[config.mk]
export PLATFORM = asap7
export DESIGN_NAME = result_drain
export DESIGN_NICKNAME = d
export VERILOG_FILES = /design/src/rtl/riscv_pkg.sv /design/src/rtl/drain_fifo.sv /design/src/rtl/result_drain.sv
export SDC_FILE = /design/constraint.sdc
export NUM_CORES = 1
export LEC_CHECK = 0
export ABC_AREA = 1
export BUFFER_PORTS_ARGS = -buffer_cell BUFx2_ASAP7_75t_R
export CORE_ASPECT_RATIO = 1.75
export CORE_MARGIN = 1
export CORE_UTILIZATION = 45
export CORNER = TC
export DETAILED_ROUTE_END_ITERATION = 12
export GPL_ROUTABILITY_DRIVEN = 0
export PLACE_DENSITY = 0.64
export SLEW_MARGIN = 20
export SYNTH_ARGS = -nofsm -noshare
export SYNTH_HDL_FRONTEND = slang
export SYNTH_HIERARCHICAL = 1
export SYNTH_MINIMUM_KEEP_SIZE = 0
export SYNTH_SLANG_ARGS = --single-unit
[constraint.sdc]
# times in ps, capacitances in fF
create_clock -name CLOCK_50 -period 435 [get_ports CLOCK_50]
set_clock_uncertainty 20 [all_clocks]
set_input_delay 21.75 -clock CLOCK_50 [delete_from_list [all_inputs] [get_ports CLOCK_50]]
set_output_delay 21.75 -clock CLOCK_50 [all_outputs]
set_load 2 [all_outputs]
[src/rtl/riscv_pkg.sv]
// riscv_pkg: constants shared between the core and its result drain.
//   TAG_*      word-kind codes carried on the drain stream's out_tag
//   HDR_MAGIC  top byte of the drain header word
//   S_*        drain FSM state encoding
//   res_base   first data-memory address of the result matrix
package riscv_pkg;
   localparam logic [1:0] TAG_HDR  = 2'd0;
   localparam logic [1:0] TAG_DATA = 2'd1;
   localparam logic [1:0] TAG_TRL  = 2'd2;
   localparam logic [7:0] HDR_MAGIC = 8'hA5;
   localparam logic [2:0] S_IDLE = 3'd0;
   localparam logic [2:0] S_HDR  = 3'd1;
   localparam logic [2:0] S_DATA = 3'd2;
   localparam logic [2:0] S_TRL0 = 3'd3;
   localparam logic [2:0] S_TRL1 = 3'd4;
   localparam logic [2:0] S_FIN  = 3'd5;
   // Memory holds A (m*n words), then B (n*n2 words), then the result.
   function automatic int res_base(input int m, input int n, input int n2);
      return m * n + n * n2;
   endfunction
endpackage

[src/rtl/drain_fifo.sv]
// drain_fifo: 2-entry synchronous FIFO buffering data-memory read returns.
//   CLOCK_50/rstn  clock, synchronous active-low clear
//   push/din       write one word (ignored when full unless popping)
//   pop            drop the head word (ignored when empty)
//   count          occupancy 0..2
//   head           oldest word, valid while count != 0
module drain_fifo #(
   parameter int W = 32
) (
   input  logic         CLOCK_50,
   input  logic         rstn,
   input  logic         push,
   input  logic         pop,
   input  logic [W-1:0] din,
   output logic [1:0]   count,
   output logic [W-1:0] head
);
   logic [W-1:0] mem [2];
   logic wp, rp, do_push, do_pop;
   // A pop frees the slot in the same edge, so push+pop on a full FIFO is accepted.
   always_comb begin
      do_pop  = pop && count != 2'd0;
      do_push = push && (count != 2'd2 || do_pop);
   end
   assign head = mem[rp];
   always_ff @(posedge CLOCK_50) begin
      if (!rstn) begin
         mem[0] <= '0;
         mem[1] <= '0;
         wp     <= 1'b0;
         rp     <= 1'b0;
         count  <= 2'd0;
      end else begin
         if (do_push) begin
            mem[wp] <= din;
            wp      <= ~wp;
         end
         if (do_pop) rp <= ~rp;
         count <= count + {1'b0, do_push} - {1'b0, do_pop};
      end
   end
endmodule

[src/rtl/result_drain.sv]
// result_drain: after the core finishes, streams header, result matrix and counter trailer.
//   CLOCK_50/rstn             clock, synchronous active-low reset
//   cpu_done                  core finished (level); rising level triggers one drain
//   clock_count/instr_count   core counters, snapshotted at the trigger edge
//   mem_rd_en/mem_addr        data-memory read port; mem_rdata returns one cycle later
//   out_valid/out_ready       stream handshake; out_data/out_tag/out_last word payload
//   busy                      drain in progress; drain_done stream fully accepted
module result_drain
   import riscv_pkg::*;
#(
   parameter int M         = 10,
   parameter int N         = 10,
   parameter int N2        = 10,
   parameter int REG_WIDTH = 32,
   parameter int ADDR_W    = 10
) (
   input  logic                 CLOCK_50,
   input  logic                 rstn,
   input  logic                 cpu_done,
   input  logic [31:0]          clock_count,
   input  logic [31:0]          instr_count,
   output logic                 mem_rd_en,
   output logic [ADDR_W-1:0]    mem_addr,
   input  logic [REG_WIDTH-1:0] mem_rdata,
   output logic                 out_valid,
   input  logic                 out_ready,
   output logic [31:0]          out_data,
   output logic [1:0]           out_tag,
   output logic                 out_last,
   output logic                 busy,
   output logic                 drain_done
);
   localparam int TOTAL = M * N2;
   localparam int KW = $clog2(TOTAL + 1);
   localparam logic [KW-1:0] K_END = KW'(TOTAL);
   localparam logic [ADDR_W-1:0] BASE = ADDR_W'(res_base(M, N, N2));
   localparam logic [31:0] HDR_WORD = {HDR_MAGIC, 8'(M), 8'(N2), 8'(N)};

   logic [2:0]           state;
   logic [31:0]          snap_cc, snap_ic;
   logic [KW-1:0]        k;
   logic                 inflight;
   logic [1:0]           fcount;
   logic [REG_WIDTH-1:0] fhead;
   logic [2:0]           occ;
   logic                 pop, issue, last_word, have_data;

   always_comb begin
      have_data = state == S_DATA && fcount != 2'd0;
      out_valid = state == S_HDR || state == S_TRL0 || state == S_TRL1 || have_data;
      pop       = have_data && out_ready;
      // Slots committed after this edge: buffered + returning - leaving. Keeping it
      // below 2 before issuing means a returning word always finds room.
      occ       = {1'b0, fcount} + {2'b0, inflight} - {2'b0, pop};
      issue     = state == S_DATA && k < K_END && occ < 3'd2;
      // All reads issued and returned, one word left: it is the final data word.
      last_word = k == K_END && !inflight && fcount == 2'd1;
      mem_rd_en = issue;
      mem_addr  = issue ? BASE + ADDR_W'(k) : '0;
      out_tag   = state == S_DATA ? TAG_DATA : (state == S_TRL0 || state == S_TRL1) ? TAG_TRL : TAG_HDR;
      out_data  = state == S_HDR  ? HDR_WORD :
                  have_data       ? 32'(fhead) :
                  state == S_TRL0 ? snap_cc :
                  state == S_TRL1 ? snap_ic : 32'd0;
      out_last   = state == S_TRL1;
      busy       = state == S_HDR || state == S_DATA || state == S_TRL0 || state == S_TRL1;
      drain_done = state == S_FIN;
   end

   always_ff @(posedge CLOCK_50) begin
      if (!rstn) begin
         state    <= S_IDLE;
         snap_cc  <= 32'd0;
         snap_ic  <= 32'd0;
         k        <= '0;
         inflight <= 1'b0;
      end else begin
         inflight <= issue;
         if (issue) k <= k + KW'(1);
         case (state)
            S_IDLE: if (cpu_done) begin
               snap_cc <= clock_count;
               snap_ic <= instr_count;
               state   <= S_HDR;
            end
            S_HDR: if (out_ready) begin
               k     <= '0;
               state <= S_DATA;
            end
            S_DATA: if (pop && last_word) state <= S_TRL0;
            S_TRL0: if (out_ready) state <= S_TRL1;
            S_TRL1: if (out_ready) state <= S_FIN;
            S_FIN:  if (!cpu_done) state <= S_IDLE;
            default: state <= S_IDLE;
         endcase
      end
   end

   drain_fifo #(.W(REG_WIDTH)) u_fifo (
      .CLOCK_50 (CLOCK_50),
      .rstn     (rstn),
      .push     (inflight),
      .pop      (pop),
      .din      (mem_rdata),
      .count    (fcount),
      .head     (fhead)
   );
endmodule
==> results of run 1 <==
==> logic make-up (layout without fill, tap and decap cells) <==
group | Yosys count | in the layout
other | 1 | 1
buffers and inverters | 193 | 759
DFF | 144 | 144
AOI/OAI and AO/OA | 241 | 241
xor gates and xnor gates | 2 | 2
and+or+nand+nor | 221 | 221
==> report_power, final <==
group          internal, W  leakage, nW  switching, W
sequential        0.000524         32.1     0.0000542
combinational     0.000304         99.8      0.000303
clock             0.000233         7.68      0.000157
==> per-stage QoR <==
stage               total power, W  utilization, %  instance area [sq um]
global placement           0.00107            50.7                    115
global route               0.00162            66.8                    152
detailed placement         0.00107            50.7                    115
CTS                        0.00150            60.1                    137
finish                     0.00158            66.8                    152
floorplan                 0.000987               -                    104
==> layer usage <==
layer	global-route usage [%]	vias up	wire (microns)
M7	0	-	0
M4	3.10	104	184
M6	0	0	0
M1	-	3749	-
M3	25.0	451	1560
M5	3.20	0	103
M2	19.2	4852	873
==> path summary, 6_finish.rpt <==
check,slack [ps],from,depth (start not counted),endpoint
hold / removal,4,mem_rdata[20],7,u_fifo/mem[1][20]
setup reg to reg,32,u_fifo/count[1],13,u_fifo/mem[0][18]
setup / recovery,20,state[0],9,mem_addr[4]
hold reg to reg,33,u_fifo/mem[1][8],1,u_fifo/mem[1][8]
==> area by class of cell <==
class | count | area (sq um)
clock buffer | 26 | 4.87
clock inverter | 6 | 0.481
fill | 1268 | 75.6
inverter | 136 | 6.08
multi-input combinational | 464 | 50.5
sequential | 144 | 42.0
tap | 148 | 4.32
tie | 1 | 0.0437
timing repair buffer | 591 | 43.7
==> critical path, delay by kind of cell (launching register included) <==
kind / cells / cell delay, ps
simple gates: 5 / 136
compound gates: 1 / 15
flops: 1 / 76
buf+inv: 3 / 59
==> sequential cells by signal, indices dropped and copies added (netlist names), named ones only <==
| register | flops |
|---|---|
| inflight | 1 |
| u_fifo/mem | 64 |
| u_fifo/count | 2 |
| u_fifo/wp | 1 |
| k | 7 |
| u_fifo/rp | 1 |
| snap_cc | 32 |
| snap_ic | 32 |
| state | 3 |
==> what timing repair did <==
action	CTS	global route
setup buffers	0	4
pin swaps	0	1
resized for setup	1	2
endpoints found under the hold margin	140	76
hold buffers	219	204
setup endpoints to repair	2	11
==> placed cells by master (no fill, tap or decap), drive strengths merged <==
cell type  netlist  routed
OAI21           42      42
AND2             7       7
NOR3             2       2
AO31             1       1
XOR2             2       2
BUF             57     617
DFFHQN         144     144
OA211           64      64
INV            136     142
AND3             9       9
OAI22           32      32
AO221           32      32
OA21             4       4
NAND3            6       6
AO21            47      47
AOI21           18      18
TIELO            1       1
AO22             1       1
NAND2          120     120
AND4             1       1
NOR2            76      76
==> flow_metrics.env, run 1 <==
export IMPL_status="complete, no violations"
export IMPL_synth_compound_area_share_pct=27.7
export IMPL_io_buffer_count=147
export IMPL_clk_latency_ps=85
export IMPL_holdCritPathClass="in -> reg"
export IMPL_clockBufferDepth=2
export IMPL_clkSlewWorstSetupHoldPaths_ps=16
export IMPL_fin_hold_ws_ps=4.07
export IMPL_maxSlewViolCount=0
export IMPL_relSlewSlack_pct=39.7
export IMPL_ys_flop_type="DFFHQNx1"
export IMPL_cap_violations=0
export IMPL_core_area_sq_um=228
export IMPL_grt_pass1_wl_microns=3880
export IMPL_synthesis_area_sq_um=104
export IMPL_setup_viol=0
export IMPL_min_period_ps=415
export IMPL_grt_max_degree=99
export IMPL_crit_fanout=9
export IMPL_clock_sinks=144
export IMPL_fin_crit_sh_pct=95.5
export IMPL_crit_required_ps=393
export IMPL_synth_distinct_cells=32
export IMPL_worstMarginPinSlew_ps=193
export IMPL_first_iter_violations=172
export IMPL_synth_top_area_share_pct=40.5
export IMPL_cts_buffers=17
export IMPL_synthTopCellsByCount="DFFHQNx1, INVx1, NAND2x1, NOR2x1, OA211x2"
export IMPL_syn_num_nets=902
export IMPL_cp_common_cell="NAND2x2"
export IMPL_row_count=74
export IMPL_die_area_sq_um=297
export IMPL_async_flop_share_pct=0
export IMPL_avgSynthCellArea_sq_um=0.129
export IMPL_layout_drive_gt1_share_pct=53.4
export IMPL_syn_to_final_growth_pct=46.8
export IMPL_final_nets=1455
export IMPL_ant_nets=0
export IMPL_grt_overflow=0
export IMPL_dp_hpwl_microns=1730
export IMPL_grt_use_total_pct=10.5
export IMPL_vias_per_cell=6.04
export IMPL_boundaryPins=149
export IMPL_synth_seq_cells=144
export IMPL_critPathCaptureType="output port"
export IMPL_final_setup_tns_ps=0
export IMPL_synthAdderAreaFrac_pct=0
export IMPL_tritoncts="done"
export IMPL_wl_per_cell_microns=1.80
export IMPL_leakage_nw=140
export IMPL_cts_root_buf="BUFx4"
export IMPL_drc=0
export IMPL_synthSimpleGateAreaFrac_pct=20.6
export IMPL_instances_no_fill=1516
export IMPL_grt_pass1_vias=7998
export IMPL_synthXorXnorAreaFrac_pct=0.310
export IMPL_dp_slack_ps=58.8
export IMPL_startpoint_type="flip-flop"
export IMPL_yosysMostFrequentCell="DFFHQNx1"
export IMPL_hold_violations=0
export IMPL_setup_ws_ps=19.5
export IMPL_critPathSlowestCell="DFFHQNx2"
export IMPL_seq_area_frac_synth_pct=40.5
export IMPL_path_class="reg -> out"
export IMPL_synth_comb_area_leader="compound AO/OA/AOI/OAI gates"
export IMPL_fmax_mhz=2410
export IMPL_ir_drop_uv=4220
export IMPL_path_cells="NAND2x2, NOR2x2, INVx3, AOI21x1, NAND2x2, INVx1, NAND2x2, NOR3x1, BUFx2"
export IMPL_drt_pass1_iterations=4
export IMPL_start_util_pct=45.5
export IMPL_cts_htree_levels=4
export IMPL_die_h_microns=22.1
export IMPL_dieWidth_microns=13.5
export IMPL_diodes=0
export IMPL_netlist_top_cells_area="DFFHQNx1, NAND2x1, OA211x2"
export IMPL_cp_arrival_ps=374
export IMPL_slowest_delay_ps=76
export IMPL_yosysWarnings=33
export IMPL_drt_total_wl_microns=2730
export IMPL_power_density_nw_per_um2=10400
export IMPL_dp_cells=1057
export IMPL_rsz0062_at_grt="false"
export IMPL_synthCells=802
export IMPL_synth_area_leader_cell="DFFHQNx1"
export IMPL_num_vias=9156
No activity file was read; power rests on OpenSTA's default activity.
==> run 2, diff against run 1 <==
==> constraint.sdc (replaced) <==
# times in ps, capacitances in fF
create_clock -name CLOCK_50 -period 435 [get_ports CLOCK_50]
set_clock_uncertainty 20 [all_clocks]
set_input_delay 87 -clock CLOCK_50 [delete_from_list [all_inputs] [get_ports CLOCK_50]]
set_output_delay 87 -clock CLOCK_50 [all_outputs]
set_load 2 [all_outputs]
==> run 2 against run 1 <==
Effect of this change:
- the flow now finishes with violations (setup timing)
- worst setup slack got worse by 30 ps
- first-iteration DRC count grew 44%
- register-to-register slack improved by 20 ps
==> flow_metrics.env, run 2 (synthesis results as in run 1) <==
export IMPL_status="complete, but fails checks"
export IMPL_violations="setup timing"
export IMPL_setup_viol=36
export IMPL_worstMarginPinSlew_ps=179
export IMPL_drt_total_wl_microns=2400
export IMPL_wl_per_cell_microns=2.16
export IMPL_diodes=0
export IMPL_tritoncts="done"
export IMPL_start_util_pct=45.5
export IMPL_path_class="reg -> out"
export IMPL_clock_sinks=144
export IMPL_syn_to_final_growth_pct=19.4
export IMPL_final_nets=1054
export IMPL_grt_pass1_vias=7072
export IMPL_row_count=74
export IMPL_critPathSlowestCell="DFFHQNx2"
export IMPL_fin_area_sq_um=124
export IMPL_dieWidth_microns=13.5
export IMPL_fin_crit_sh_pct=102
export IMPL_mostFrequentLayoutCells="DFFHQNx1, INVx1, BUFx2"
export IMPL_grt_pass1_wl_microns=3610
export IMPL_rr_startpoint="state[2]"
export IMPL_setup_ws_ps=-10.8
export IMPL_maxSlewViolCount=0
export IMPL_first_iter_violations=248
export IMPL_grt_overflow=0
export IMPL_vias_per_cell=6.56
export IMPL_ir_drop_uv=3770
export IMPL_power_density_nw_per_um2=11700
export IMPL_relSlewSlack_pct=44.1
export IMPL_cap_violations=0
export IMPL_hold_buffers=0
export IMPL_reg_largest_list="u_fifo/mem: 64 flops, snap_cc: 32 flops, snap_ic: 32 flops"
export IMPL_fin_hold_ws_ps=5.69
export IMPL_cts_root_buf="BUFx4"
export IMPL_hold_violations=0
export IMPL_path_cells="NAND2x2, NOR3x1, BUFx3, NAND3x1, AOI21x1, NOR2x2, AND3x1, BUFx3"
export IMPL_clk_latency_ps=84
export IMPL_die_area_sq_um=297
export IMPL_clockBufferDepth=2
export IMPL_nFillCells=1281
export IMPL_cts_htree_levels=4
export IMPL_largest_reg_flops=64
export IMPL_holdCritPathClass="in -> reg"
export IMPL_leakage_nw=113
export IMPL_slowest_delay_ps=74
export IMPL_boundaryPins=149
export IMPL_layout_drive_gt1_share_pct=35.2
export IMPL_core_area_sq_um=228
export IMPL_p_total_w=0.00144
export IMPL_dp_hpwl_microns=1720
export IMPL_final_common_cell="DFFHQNx1"
export IMPL_ff2ff_setup_slack_ps=52
export IMPL_num_vias=7302
export IMPL_ant_nets=0
export IMPL_worstReg2RegEnd="u_fifo/mem[1][13]"
export IMPL_clkSlewWorstSetupHoldPaths_ps=16
export IMPL_drt_pass1_iterations=4
export IMPL_cp_arrival_ps=339
export IMPL_io_buffer_count=147
export IMPL_grt_max_degree=81
export IMPL_cp_endpoint="mem_addr[7]"
export IMPL_cp_common_cell="BUFx3"
export IMPL_dpl_instance_area_sq_um=115
export IMPL_reg2reg_depth=9
export IMPL_die_h_microns=22.1
export IMPL_startpoint_type="flip-flop"
export IMPL_rsz0062_at_grt="true"
export IMPL_critPathCaptureType="output port"
export IMPL_largest_register="u_fifo/mem"
export IMPL_grt_use_total_pct=9.84
export IMPL_cts_buffers=17
export IMPL_drc=0
export IMPL_crit_required_ps=328
export IMPL_fmax_mhz=2240
export IMPL_startpoint="state[2]"
export IMPL_min_period_ps=446
export IMPL_crit_fanout=5
run 2: changes by cell type in the layout (fill, tap and decap cells not counted), moves of 2 or more:
| cell | before | now |
|---|---|---|
| BUFx2 | 573 | 119 |
| BUFx3 | 15 | 57 |
| NOR2x1 | 70 | 63 |
| INVx3 | 6 | 9 |
| BUFx6f | 6 | 12 |
| INVx1 | 134 | 131 |
| BUFx4f | 2 | 4 |
| DFFHQNx1 | 142 | 139 |
| INVx2 | 0 | 2 |
| NOR2x2 | 6 | 13 |
| BUFx10 | 19 | 16 |
| DFFHQNx2 | 2 | 5 |
run 2: per-stage QoR:
stage	std cells	util (%)	setup slack [ps]	setup TNS [ps]
3_5_place_dp	1057	50.6	45.0	0
2_1_floorplan	802	-	52.4	0
6_report	1113	54.3	-10.8	-152
3_3_place_gp	1057	50.6	45.9	0
4_1_cts	1106	53.5	-16.2	-124
5_1_grt	1113	54.3	-24.0	-643
run 2: critical path: cells and delay by family (launching register included):
| family | cells | cell delay [ps] |
|---|---|---|
| AO/OA/AOI/OAI | 1 | 16 |
| AND/OR/NAND/NOR | 5 | 115 |
| flip-flops | 1 | 74 |
| buffers and inverters | 2 | 48 |
run 2: report_power, final:
| part | total, W | internal (W) | switching (W) |
|---|---|---|---|
| logic | 0.000523 | 0.000244 | 0.000279 |
| registers | 0.000578 | 0.000525 | 0.0000531 |
| clock network | 0.000341 | 0.000184 | 0.000157 |
run 2: worst min-delay path by stage:
stage,startpoint,endpoint,slack (ps),depth (start not counted)
floorplan,u_fifo/mem[1][0],u_fifo/mem[1][0],32,1
global placement,u_fifo/mem[1][13],u_fifo/mem[1][13],33,1
detailed placement,u_fifo/mem[1][15],u_fifo/mem[1][15],33,1
CTS,mem_rdata[16],u_fifo/mem[0][16],4,3
global route,mem_rdata[25],u_fifo/mem[0][25],3,3
finish,mem_rdata[16],u_fifo/mem[0][16],6,3
run 2: what timing repair did:
item | 4_1_cts | 5_1_grt
resized for setup | 21 | 41
pin swaps | 10 | 4
gates cloned | 0 | 2
setup buffers | 19 | 5
setup endpoints to repair | 42 | 42
run 2: cell type report:
class	count	area [sq um]	share of cell area, %
Tap cell	148	4.32	3.49
Tie cell	1	0.0437	0.0354
Inverter	136	6.14	4.96
Timing Repair Buffer	189	15.6	12.6
Multi-Input combinational cell	465	51.0	41.2
Clock inverter	9	0.729	0.589
Clock buffer	21	3.79	3.06
Sequential cell	144	42.1	34.0
run 2: layer usage:
layer | global-route usage [%] | routed length [microns]
M6 | 0 | 0
M5 | 3.08 | 89
M4 | 2.79 | 162
M2 | 18.6 | 821
M3 | 22.9 | 1330
M7 | 0 | 0
